File: config.mk
export PLATFORM = asap7
export DESIGN_NAME = axi_ifu_slave
export DESIGN_NICKNAME = d
export VERILOG_FILES = /design/src/rtl/axi_ifu_slave.sv
export SDC_FILE = /design/constraint.sdc
export NUM_CORES = 1
export LEC_CHECK = 0
export ABC_CLOCK_PERIOD_IN_PS = 415
export BUFFER_PORTS_ARGS = -buffer_cell BUFx2_ASAP7_75t_R
export CAP_MARGIN = 5
export CORE_MARGIN = 1
export CORE_UTILIZATION = 40
export CORNER = WC
export DETAILED_ROUTE_END_ITERATION = 8
export PLACE_DENSITY = 0.74
export SLEW_MARGIN = 20
export SYNTH_ARGS = -nofsm -noshare
export SYNTH_HDL_FRONTEND = slang
export SYNTH_SLANG_ARGS = --single-unit
File: constraint.sdc
# times in ps, capacitances in fF
create_clock -name clk -period 415 [get_ports clk]
set_input_delay 41.5 -clock clk [delete_from_list [all_inputs] [get_ports clk]]
set_output_delay 41.5 -clock clk [all_outputs]
set_load 3 [all_outputs]
File: src/rtl/axi_ifu_slave.sv
// Read-only AXI-lite responder for the instruction-fetch unit.
// Accepts one AR at a time, reads one doubleword from synchronous instruction memory, returns it on R.
module axi_ifu_slave #(
  parameter int                ADDR_W      = 64,
  parameter int                DATA_W      = 64,
  parameter logic [ADDR_W-1:0] MEM_BASE    = 'h8000_0000,
  parameter logic [ADDR_W-1:0] MEM_SIZE    = 'h0800_0000,
  parameter int                RD_LATENCY  = 1,
  parameter int                WAIT_CYCLES = 0
) (
  input  logic              clk,
  input  logic              rst,
  input  logic [ADDR_W-1:0] ifu_ar_addr,
  input  logic              ifu_ar_valid,
  output logic              ifu_ar_ready,
  output logic [DATA_W-1:0] ifu_r_data,
  output logic [1:0]        ifu_r_resp,
  output logic              ifu_r_valid,
  input  logic              ifu_r_ready,
  output logic              mem_en,
  output logic [ADDR_W-1:0] mem_addr,
  input  logic [DATA_W-1:0] mem_rdata
);

  // state  | meaning
  // S_IDLE | ar_ready high, waiting for a fetch request
  // S_READ | strobe issued, counting down to the memory capture edge
  // S_WAIT | data captured, inserting slow-memory stall cycles
  // S_RESP | r_valid high, holding R until the master takes it

  typedef enum logic [1:0] {S_IDLE, S_READ, S_WAIT, S_RESP} state_t;

  localparam int CNT_W = 8;
  localparam logic [CNT_W-1:0] LAT_INIT  = CNT_W'(RD_LATENCY - 1);
  localparam logic [CNT_W-1:0] WAIT_INIT = CNT_W'((WAIT_CYCLES > 0) ? WAIT_CYCLES - 1 : 0);
  localparam logic [1:0] RESP_OKAY   = 2'b00;
  localparam logic [1:0] RESP_SLVERR = 2'b10;

  // One extra bit so base+size never wraps around the top of the address space
  localparam logic [ADDR_W:0] EIGHT   = (ADDR_W+1)'(8);
  localparam logic [ADDR_W:0] ADDR_LO = {1'b0, MEM_BASE};
  localparam logic [ADDR_W:0] ADDR_HI = {1'b0, MEM_BASE} + {1'b0, MEM_SIZE} - EIGHT;

  state_t             state_q, state_d;
  logic [CNT_W-1:0]   cnt_q, cnt_d;
  logic               ar_ready_q, ar_ready_d;
  logic               r_valid_q, r_valid_d;
  logic [DATA_W-1:0]  r_data_q, r_data_d;
  logic [1:0]         r_resp_q, r_resp_d;
  logic               mem_en_q, mem_en_d;
  logic [ADDR_W-1:0]  mem_addr_q, mem_addr_d;
  logic [ADDR_W:0]    addr_x;
  logic               addr_legal;

  always_comb begin
    addr_x     = {1'b0, ifu_ar_addr};
    addr_legal = (ifu_ar_addr[1:0] == 2'b00) && (addr_x >= ADDR_LO) && (addr_x <= ADDR_HI);
  end

  always_ff @(posedge clk) begin
    if (rst) begin
      state_q    <= S_IDLE;
      cnt_q      <= '0;
      ar_ready_q <= 1'b1;
      r_valid_q  <= 1'b0;
      r_data_q   <= '0;
      r_resp_q   <= RESP_OKAY;
      mem_en_q   <= 1'b0;
      mem_addr_q <= '0;
    end else begin
      state_q    <= state_d;
      cnt_q      <= cnt_d;
      ar_ready_q <= ar_ready_d;
      r_valid_q  <= r_valid_d;
      r_data_q   <= r_data_d;
      r_resp_q   <= r_resp_d;
      mem_en_q   <= mem_en_d;
      mem_addr_q <= mem_addr_d;
    end
  end

  always_comb begin
    state_d    = state_q;
    cnt_d      = cnt_q;
    ar_ready_d = ar_ready_q;
    r_valid_d  = r_valid_q;
    r_data_d   = r_data_q;
    r_resp_d   = r_resp_q;
    mem_en_d   = 1'b0;
    mem_addr_d = mem_addr_q;
    case (state_q)
      S_IDLE: begin
        if (ifu_ar_valid && ar_ready_q) begin
          ar_ready_d = 1'b0;
          if (addr_legal) begin
            state_d    = S_READ;
            mem_en_d   = 1'b1;
            mem_addr_d = {ifu_ar_addr[ADDR_W-1:3], 3'b000};
            cnt_d      = LAT_INIT;
          end else begin
            state_d   = S_RESP;
            r_valid_d = 1'b1;
            r_resp_d  = RESP_SLVERR;
            r_data_d  = '0;
          end
        end
      end
      S_READ: begin
        // r_valid is low here, so loading r_data early cannot disturb a visible response
        if (cnt_q == '0) begin
          r_data_d = mem_rdata;
          r_resp_d = RESP_OKAY;
          if (WAIT_CYCLES == 0) begin
            r_valid_d = 1'b1;
            state_d   = S_RESP;
          end else begin
            cnt_d   = WAIT_INIT;
            state_d = S_WAIT;
          end
        end else begin
          cnt_d = cnt_q - 1'b1;
        end
      end
      S_WAIT: begin
        if (cnt_q == '0) begin
          r_valid_d = 1'b1;
          state_d   = S_RESP;
        end else begin
          cnt_d = cnt_q - 1'b1;
        end
      end
      S_RESP: begin
        if (ifu_r_ready) begin
          r_valid_d  = 1'b0;
          ar_ready_d = 1'b1;
          state_d    = S_IDLE;
        end
      end
      default: state_d = S_IDLE;
    endcase
  end

  assign ifu_ar_ready = ar_ready_q;
  assign ifu_r_valid  = r_valid_q;
  assign ifu_r_data   = r_data_q;
  assign ifu_r_resp   = r_resp_q;
  assign mem_en       = mem_en_q;
  assign mem_addr     = mem_addr_q;

endmodule

## After elaboration in Yosys (flattened, before gate mapping)

Index checks and enable logic that the tools add are counted.

- Muxes and demuxes: 26
- Divide/modulo/power cells: 0
- Shifts and indexed selects: 0
- Equal/unequal tests: 10
- Multiply operators: 0
- Add/sub/neg operators: 1
- Bitwise gates (word level): 2
- Magnitude comparators: 2
- Reduce and logical (&&, ||, !) cells: 17

Operator list:

| cell | number |
|---|---|
| $mux W64 | 3 |
| $pmux W64 S2 | 1 |
| $ge A64 B32 Y1 const B | 1 |
| $le A64 B32 Y1 const B | 1 |
| $mux W8 | 3 |
| $pmux W8 S2 | 1 |
| $mux W2 | 7 |
| $ne A2 B2 Y1 const B | 6 |
| $reduce_and A4 Y1 | 3 |
| $reduce_and A3 Y1 | 3 |
| $logic_not A8 Y1 | 1 |
| $sub A8 B1 Y8 const B | 1 |
| $mux W1 | 7 |
| $pmux W2 S3 | 1 |
| $reduce_bool A2 Y1 | 3 |
| $eq A2 B2 Y1 const B | 2 |
| $logic_not A2 Y1 | 2 |
| $pmux W2 S2 | 1 |
| $logic_and A1 B1 Y1 | 3 |
| $pmux W1 S3 | 1 |
| $reduce_or A3 Y1 | 1 |
| $eq A2 B1 Y1 const B | 1 |
| $ne A2 B1 Y1 const B | 1 |
| $not A1 Y1 | 2 |
| other kinds (2) | 2 |

- Flip-flop bits (word level): 140
- Output and inout port bits: 133
- Memories kept: 0
- ROM bits: 0
- Bits in writable memories: 0
- Bits in latches: 0
- Input port bits: 132
- Word-level logic and storage cells: 66

## Longest topological paths before layout

Gate-level depths: netlist (run 1).

- Depth in word-level cells: 6
- Mapped depth: 8
- Depth with buffers taken out: 6

## Least setup slack after synthesis (run 1)

Ideal clock, no wire load.

- Path kind: register to register
- Start: register cnt_q[1]
- End: register r_data_q[15], in the netlist ifu_r_data[15]
- Cell stages (with the launch flop): 8
- Path buffers: 2
- Period minus slack after synthesis: 467.2 ps
- Data arrival time: 437.3 ps
- Path slack: -52.2 ps
- Cell sequence: DFFHQNx1 AND3x1 AND5x1 AND3x1 BUFx2 BUFx2 NAND2x1 AOI21x1

- Longest elaborated chain between the ends: 3

Ends and longest elaborated chain:

| what | RTL line | source |
|---|---|---|
| from (decl) | 45 | `logic [CNT_W-1:0] cnt_q, cnt_d;` |
| from (signal assigned) | 72 | `cnt_q <= cnt_d;` |
| $logic_not A8 Y1 | 110 | `if (cnt_q == '0) begin` |
| $ne A2 B2 Y1 (no line) | - |  |
| $reduce_and A4 Y1 (no line) | - |  |
| to (signal assigned) | 75 | `r_data_q <= r_data_d;` |
| to (decl) | 48 | `logic [DATA_W-1:0] r_data_q, r_data_d;` |

No other way between the ends.
A chain may end at the register's enable or synchronous reset.

## Final worst setup path (run 1)

- Start: register state_q[0]
- End: register cnt_q[4]

- Longest elaborated chain between the ends: 4

Ends and longest elaborated chain:

| what | RTL line | source |
|---|---|---|
| from (decl) | 44 | `state_t state_q, state_d;` |
| from (signal assigned) | 71 | `state_q <= state_d;` |
| $eq A2 B2 Y1 / $eq A2 B1 Y1 (equally long branches) | 91 | `case (state_q)` |
| $reduce_or A2 Y1 (no line) | - |  |
| $ne A2 B2 Y1 (no line) / $reduce_bool A2 Y1 (equally long branches) | - |  |
| $reduce_and A4 Y1 (no line) | - |  |

Parallel ways exist; a longest one is shown, timed or not.

==> results of run 1 <==
[layout by cell type (no fill, tap or decap), types with 2 or more instances in the layout]
master,instances
AND2x2,3
AND3x1,40
AND4x1,6
AND5x2,2
AO211x2,3
AO21x1,74
AO32x1,2
AOI211x1,4
AOI21x1,69
AOI221x1,4
BUFx10,16
BUFx12f,3
BUFx2,473
BUFx24,4
BUFx3,7
BUFx4,2
BUFx4f,3
BUFx6f,17
CKINVDCx5p33,2
DFFHQNx1,139
INVx1,136
INVx3,2
INVx5,2
NAND2x1,95
NOR2x1,3
OA211x2,25
OA21x2,8
OR2x2,4
OR3x1,2
OR4x1,7
OR5x1,3
TIELOx1,4
[where the power goes]
group	switching, mW	internal [mW]
logic	0.196	0.182
registers	0.0208	0.382
clock network	0.135	0.227
total	0.352	0.791
[flip-flops by register name, summed over array words and instances, names as in the netlist]
name and cells:
ifu_r_data 64, mem_addr 61, cnt_q 8, state_q 2
ifu_ar_ready 1, ifu_r_resp 1, ifu_r_valid 1, mem_en 1
[per-layer routing]
metal  track usage  share of wire  vias to the layer above  routed length (µm)
M1               -              -                     3153                   -
M2           0.196           0.36                     3851                 807
M6               0              0                        0                   0
M3           0.180           0.46                      492                1030
M5          0.0348          0.058                        0                 130
M7               0              0                        -                   0
M4          0.0467           0.12                      139                 279
[critical path: cells and delay by family (launching register included)]
family / cells / cell delay, ps
flip-flops: 1 / 107
XOR/XNOR: 1 / 65
AND/OR/NAND/NOR: 1 / 46
AO/OA/AOI/OAI: 2 / 58
buffers and inverters: 2 / 95
[worst min path at each step]
stage	from	to	slack, ps	depth (start not counted)
6_report	mem_rdata[51]	ifu_r_data[51]	6	5
5_1_grt	mem_rdata[51]	ifu_r_data[51]	0.6	5
4_1_cts	mem_rdata[45]	ifu_r_data[45]	2	5
3_5_place_dp	cnt_q[7]	cnt_q[7]	78	1
3_3_place_gp	cnt_q[7]	cnt_q[7]	78	1
2_1_floorplan	rst	cnt_q[0]	55	2
[cell usage after synthesis (5+ instances only)]
library cell	number
BUFx3	7
OA21x2	8
AOI21x1	69
NAND2x1	95
BUFx2	51
OA211x2	25
BUFx6f	10
DFFHQNx1	139
AND3x1	42
BUFx4f	5
OR4x1	7
AO21x1	74
INVx1	137
AND4x1	6
[per-stage QoR]
stage          utilization  hold slack, ps
2_1_floorplan            -            54.7
3_3_place_gp         0.501            77.8
3_5_place_dp         0.501            77.5
4_1_cts              0.589            1.57
5_1_grt              0.596           0.566
6_report             0.596            5.93
[layout make-up]
class	count	area share
Multi-Input combinational cell	361	0.279
Tap cell	110	0.0243
Sequential cell	139	0.307
Clock buffer	25	0.0417
Inverter	137	0.0455
Clock inverter	7	0.00840
Timing Repair Buffer	501	0.292
Tie cell	4	0.00133
[repair_timing]
action                                 in CTS  in global routing
gates resized for setup                     1                 13
pin swaps                                   0                  1
endpoints found under the hold margin      99                  3
cloned                                      0                  1
setup endpoints to repair                  19                 71
hold buffers                              177                  3
setup buffers                               0                  5
[kinds of logic after synthesis]
logic type / synth area share
xor gates and xnor gates: 0.00179
AOI/OAI and AO/OA: 0.232
buffers and inverters: 0.144
other: 0.000487
and+or+nand+nor: 0.171
DFF: 0.451
==> impl_metrics.yaml, run 1 <==
floorplanning:
  floorplan.rows: 55
  dieArea_um2: 288
  fp.dieW_um: 17.0
  floorplan.initialDensity: 0.406
  die_height_um: 17.0
  core_region_area_um2: 221
  io-pin-count: 265
grt:
  first_global_vias: 7620
  grt_first_pass_wirelength_um: 3480
  largest_net_degree_at_the_start_of_global_routing: 51
  gr-usage-all-layers: 0.0930
  grt_remaining_overflow: 0
cts:
  clk_root_buffer_cell: "BUFx4"
  clock_tree.buffer_depth: 2
  cts_max_level: 4
  cts_tree: "built"
  cts_sinks: 139
  numCtsBuffers: 17
  worstSkewPairLatency_ps: 123
  clkSlewWorstSetupHoldPaths_ps: 24
synth:
  ys_seq_elements: 139
  synth.distinct_cells: 29
  ys_seq_area_frac: 0.451
  synth_top_area_cell: "DFFHQNx1"
  async_s_r_ff_share_synth: 0
  ys_top_cells_by_area: "DFFHQNx1, NAND2x1, AOI21x1"
  netlist_instances: 713
  warning_count_from_the_yosys_run: 1
  syn-cell-area_um2: 89.8
  synth.top_cell.area_share: 0.451
  dominantRegCellSynth: "DFFHQNx1"
  syn_avg_cell_area_um2: 0.126
detailed_routing:
  post_drt_via_cell_ratio: 5.95
  firstDrtPassIters: 3
  remaining_number_of_nets_flagged_by_the_antenna_check_after_routing: 0
  dr.first_iter.drc_count: 116
  drc_errors: 0
  totalWireLength_um: 2240
  drt-wirelength-per-cell_um: 1.75
  dr_total_vias: 7635
finish:
  multi_input_comb_area_um2: 36.9
  area_delta_synth_final_pct: 46.9
  final.fill_count: 1047
  seqCellArea_um2: 40.5
  postLayoutCellArea_um2: 132
  antenna_cells_inserted: 0
  final-instance-count-excl-fill: 1284
  layout.nets: 1293
  final_layout_size_suffix_gt1_frac: 0.497
worst_setup_path:
  critical_path.reg2reg.endpoint: "cnt_q[4]"
  timing.critical_path.mode_cell: "BUFx2"
  timing.critical_path.fanout_max: 6
  timing.critical_path.to: "cnt_q[4]"
  worst_path_largest_cell_delay_ps: 107
  worst-setup-path-type: "reg2reg"
  timing.critical_path.slowest_stage_cell: "DFFHQNx1"
  critPathCaptureType: "flop"
  worstRegToRegCells: 6
  regToRegSetupSlack_ps: 9
  arrival_time_reported_for_the_critical_path_endpoint_ps: 496
  rr_startpoint: "state_q[0]"
  worstPathCellList: "BUFx2, XNOR2x2, OR2x2, BUFx2, OA21x2, AOI211x1"
  category_of_the_worst_setup_path_launch_point: "flop"
  worst-endpoint-required_ps: 505
  critPathLaunch: "state_q[0]"
timing:
  max_clock_freq_mhz: 2470
  timing_hold_violations_final: 0
  maxSlewHeadroom: 0.248
  setup-tns-final_ps: 0
  rsz0062_at_grt: "no"
  slew_at_the_pin_with_the_worst_max_slew_slack_ps: 241
  final.setup_skew_ps: 8.19
  min_period_ps: 406
  setup_ws_ps: 9.47
  maxSlewViolCount: 0
  setup_viol: 0
  finalCritPeriodShare: 0.977
placement:
  post-place-ws_ps: -43.1
  dp_hpwl_um: 1550
  final_estimated_routing_congestion_in_global_placement: 0.556
  placed_cells: 1066
  placed_cell_area_um2: 111
  io_buffer_count: 260
worst_hold_path:
  holdCritPathClass: "in2reg"
power_and_ir_drop:
  design_power_total_mw: 1.14
  power_leakage_nw: 1850
  ir_worst_vdd_mv: 3.85
  cellPowerDensity_nw_per_um2: 8670
outcome:
  outcome: "finished, final reports clean"
job:
  drv.max_cap_violation_count: 0
Note: power is estimated with default switching activity, not from simulation.
==> run 2: changes to the inputs <==
CELL_PAD_IN_SITES_DETAIL_PLACEMENT = 0   (was default)
CELL_PAD_IN_SITES_GLOBAL_PLACEMENT = 1   (was default)
CORE_UTILIZATION = 34   (was 40)
PLACE_DENSITY = 0.81   (was 0.74)
==> impl_metrics.yaml, run 2 (same netlist as run 1, synthesis figures left out) <==
finish:
  seqCellArea_um2: 40.5
  final-instance-count-excl-fill: 1284
  final_layout_size_suffix_gt1_frac: 0.492
  layout.cells.most_common: "BUFx2"
  area_delta_synth_final_pct: 44.9
  multi_input_comb_area_um2: 36.7
  fin_util: 0.504
  number_of_flip_flops_in_the_largest_register: 64
  layout.cells.most_common_list: "BUFx2, DFFHQNx1, INVx1"
  final.fill_count: 1267
  postLayoutCellArea_um2: 130
  antenna_cells_inserted: 0
  layout.nets: 1285
cts:
  clock_tree.buffer_depth: 2
  numCtsBuffers: 17
  cts_setup_buffers: 0
  cts_sinks: 139
  worstSkewPairLatency_ps: 121
  clk_root_buffer_cell: "BUFx4"
  cts_max_level: 4
  cts_tree: "built"
  clkSlewWorstSetupHoldPaths_ps: 25
grt:
  grt_remaining_overflow: 0
  first_global_vias: 7533
  largest_net_degree_at_the_start_of_global_routing: 40
  gr-usage-all-layers: 0.0806
  grt_first_pass_wirelength_um: 3570
worst_setup_path:
  timing.critical_path.slowest_stage_cell: "DFFHQNx1"
  worstPathCellList: "AND3x4, AND5x1, BUFx2, AO21x1, OA21x2, OA21x2, OA211x2"
  timing.critical_path.fanout_max: 3
  category_of_the_worst_setup_path_launch_point: "flop"
  worst_path_largest_cell_delay_ps: 85
  worst-setup-path-type: "reg2reg"
  arrival_time_reported_for_the_critical_path_endpoint_ps: 503
  worst-endpoint-required_ps: 513
  critPathCaptureType: "flop"
  timing.critical_path.mode_cell: "OA21x2"
floorplanning:
  dieArea_um2: 333
  io-pin-count: 265
  fp.dieW_um: 18.3
  core_region_area_um2: 258
  floorplan.rows: 59
  die_height_um: 18.3
  floorplan.initialDensity: 0.348
placement:
  dp_hpwl_um: 1600
  placed_cell_area_um2: 111
  post-place-ws_ps: -45.7
  io_buffer_count: 260
  placed_cells: 1076
  final_estimated_routing_congestion_in_global_placement: 0.538
job:
  drv.max_cap_violation_count: 0
detailed_routing:
  remaining_number_of_nets_flagged_by_the_antenna_check_after_routing: 0
  drt-wirelength-per-cell_um: 1.73
  dr_total_vias: 7555
  post_drt_via_cell_ratio: 5.88
  dr.first_iter.drc_count: 151
  drc_errors: 0
  totalWireLength_um: 2230
  firstDrtPassIters: 3
timing:
  setup_ws_ps: 9.53
  timing_hold_violations_final: 0
  maxSlewViolCount: 0
  final.setup_skew_ps: 7.45
  min_period_ps: 405
  maxSlewHeadroom: 0.312
  finalCritPeriodShare: 0.977
  rsz0062_at_grt: "yes"
  max_clock_freq_mhz: 2470
  slew_at_the_pin_with_the_worst_max_slew_slack_ps: 220
  setup_viol: 0
worst_hold_path:
  holdCritPathClass: "in2reg"
power_and_ir_drop:
  cellPowerDensity_nw_per_um2: 8470
  design_power_total_mw: 1.10
  power_leakage_nw: 1790
  ir_worst_vdd_mv: 4.01
outcome:
  outcome: "finished, final reports clean"
==> run 2: stage by stage <==
step	hold WS, ps	setup TNS, ps
floorplan	54.7	-752
global placement	78.6	-4606
detailed placement	78.8	-4784
CTS	2.97	0
global route	0.322	-32.5
finish	6.90	0
==> run 2: worst max-delay path: cells and delay by family, from the launching register on <==
kind / cells / cell delay (ps)
AOI/OAI and AO/OA: 4 / 140
and+or+nand+nor: 2 / 118
buffers and inverters: 1 / 40
DFF: 1 / 85
==> run 2: layout make-up <==
class | instances | share of cell area
clock inverter | 8 | 0.00762
timing repair buffer | 493 | 0.286
inverter | 137 | 0.0462
tap | 118 | 0.0265
sequential | 139 | 0.312
multi-input combinational | 361 | 0.282
clock buffer | 24 | 0.0388
tie | 4 | 0.00134
==> run 2: repair_timing <==
item	CTS	global route
hold endpoints to repair	93	0
hold buffers	176	0
cloned	0	0
setup endpoints to repair	64	29
gates resized for setup	2	5
==> run 2: where the power goes <==
part | switching [mW] | internal [mW] | leakage (nW) | total (mW)
registers | 0.0205 | 0.382 | 355 | 0.403
clock network | 0.133 | 0.208 | 118 | 0.341
logic | 0.191 | 0.164 | 1320 | 0.357
==> run 2: worst paths after layout <==
check | slack [ps] | from | endpoint | cells after the start
hold reg to reg | 79 | mem_addr[31] | mem_addr[31] | 1
setup reg to reg | 10 | cnt_q[1] | state_q[1] | 7
hold / removal | 7 | mem_rdata[30] | ifu_r_data[30] | 5
setup / recovery | 10 | cnt_q[1] | state_q[1] | 7
==> run 2: layer usage <==
metal | vias up | track usage | wire [µm]
M3 | 472 | 0.145 | 977
M5 | 0 | 0.0321 | 121
M2 | 3810 | 0.181 | 883
M6 | 0 | 0 | 0
M1 | 3137 | - | -
M7 | - | 0 | 0
M4 | 136 | 0.0395 | 243
==> run 3: changes to the inputs <==
BUFFER_PORTS_ARGS = default   (was -buffer_cell BUFx2_ASAP7_75t_R)
CORE_UTILIZATION = 40   (was 34)
DONT_BUFFER_PORTS = 1   (was default)
PLACE_DENSITY = 0.77   (was 0.81)
==> impl_metrics.yaml, run 3 (same netlist as run 1, synthesis figures left out) <==
timing:
  setup-tns-final_ps: 0
  finalCritPeriodShare: 0.984
  fin_hold_ws_ps: -86.6
  final.setup_skew_ps: 7.51
  setup_viol: 0
  timing_hold_violations_final: 75
  maxSlewViolCount: 0
  maxSlewHeadroom: 0.588
  slew_at_the_pin_with_the_worst_max_slew_slack_ps: 132
  setup_ws_ps: 6.49
  min_period_ps: 409
  max_clock_freq_mhz: 2450
placement:
  dp_hpwl_um: 1410
  io_buffer_count: 0
  post-place-ws_ps: -22.6
  final_estimated_routing_congestion_in_global_placement: 0.556
floorplanning:
  floorplan.initialDensity: 0.406
  core_region_area_um2: 221
  floorplan.rows: 55
  fp.dieW_um: 17.0
  die_height_um: 17.0
  dieArea_um2: 288
  io-pin-count: 265
worst_setup_path:
  timing.critical_path.fanout_max: 3
  worst-setup-path-type: "reg2reg"
  worst-endpoint-required_ps: 512
  arrival_time_reported_for_the_critical_path_endpoint_ps: 505
  critPathCaptureType: "flop"
  category_of_the_worst_setup_path_launch_point: "flop"
grt:
  grt_first_pass_wirelength_um: 3080
  first_global_vias: 6356
  gr-usage-all-layers: 0.0830
  largest_net_degree_at_the_start_of_global_routing: 77
  grt_remaining_overflow: 0
finish:
  layout.nets: 960
  fin_util: 0.477
  number_of_flip_flops_in_the_largest_register: 64
  final_layout_size_suffix_gt1_frac: 0.294
  antenna_cells_inserted: 0
  layout.cells.most_common_list: "BUFx2, DFFHQNx1, INVx1"
  layout.cells.most_common: "BUFx2"
  area_delta_synth_final_pct: 17.6
  final.fill_count: 1079
power_and_ir_drop:
  power_leakage_nw: 1340
  cellPowerDensity_nw_per_um2: 9690
  design_power_total_mw: 1.02
  ir_worst_vdd_mv: 2.77
outcome:
  outcome: "finished, violations left"
  violations: "hold timing"
cts:
  worstSkewPairLatency_ps: 120
  cts_max_level: 4
  cts_sinks: 139
  clock_tree.buffer_depth: 2
  clkSlewWorstSetupHoldPaths_ps: 22
  clk_root_buffer_cell: "BUFx4"
  cts_tree: "built"
  numCtsBuffers: 17
detailed_routing:
  m3_length_um: 900
  dr_total_vias: 6545
  totalWireLength_um: 2060
  dr.first_iter.drc_count: 132
  drc_errors: 0
  remaining_number_of_nets_flagged_by_the_antenna_check_after_routing: 0
  routed-wl-m4_um: 328
  m2Wirelength_um: 699
  firstDrtPassIters: 4
  drt-wirelength-per-cell_um: 2.16
  post_drt_via_cell_ratio: 6.89
job:
  drv.max_cap_violation_count: 0
worst_hold_path:
  holdCritPathClass: "in2reg"
-- run 3: changes by cell type in the layout (fill, tap and decap cells not counted), sizes merged --
cell	change
CKINVDC	-1
BUF	-325
-- run 3: report_power, final --
part,switching (mW),internal (mW)
clock network,0.123,0.195
registers,0.0207,0.382
logic,0.175,0.126
-- run 3: path summary, 6_finish.rpt --
path         cells past startpoint  slack, ps         start           end
max                              7          6      cnt_q[0]    state_q[1]
min                              1        -87           rst  mem_addr[31]
max reg2reg                      7          6      cnt_q[0]    state_q[1]
min reg2reg                      1         79  mem_addr[31]  mem_addr[31]
-- run 3: worst max-delay path, cell delays in order (launching register included) --
cell and delay (ps):
DFFHQNx1 84, AND3x4 46, AND5x1 71, BUFx2 39, AO21x1 34, OA21x2 40
OA21x2 33, OA211x2 37
-- run 3: repair_timing --
item | CTS | global route
setup endpoints to repair | 1 | 49
pin swaps | 2 | 3
gates resized for setup | 0 | 6
setup buffers | 1 | 4
hold buffers | 78 | 51
endpoints found under the hold margin | 105 | 75
-- run 3: through the flow --
step                hold slack [ps]  std cells  instance area, µm²
CTS                           -92.6        895                 101
detailed placement             40.1        785                89.8
finish                        -86.6        950                 106
global placement               40.5        785                89.8
floorplan                      54.7        716                91.4
global route                  -94.4        950                 106
-- run 3: final cells by class --
type | instances | area (µm²) | area share
Multi-Input combinational cell | 361 | 36.7 | 0.347
Tie cell | 4 | 0.175 | 0.00166
Clock inverter | 7 | 0.598 | 0.00566
Sequential cell | 139 | 40.5 | 0.384
Tap cell | 110 | 3.21 | 0.0304
Timing Repair Buffer | 168 | 13.6 | 0.128
Clock buffer | 24 | 4.83 | 0.0457
Inverter | 137 | 6.01 | 0.0569
-- run 3: metal layers --
layer / vias to the layer above / GRT usage / part of all wire
M7: - / 0 / 0
M6: 0 / 0 / 0
M5: 0 / 0.0316 / 0.062
M4: 147 / 0.0575 / 0.16
M3: 549 / 0.152 / 0.44
M2: 3363 / 0.169 / 0.34
M1: 2486 / - / -
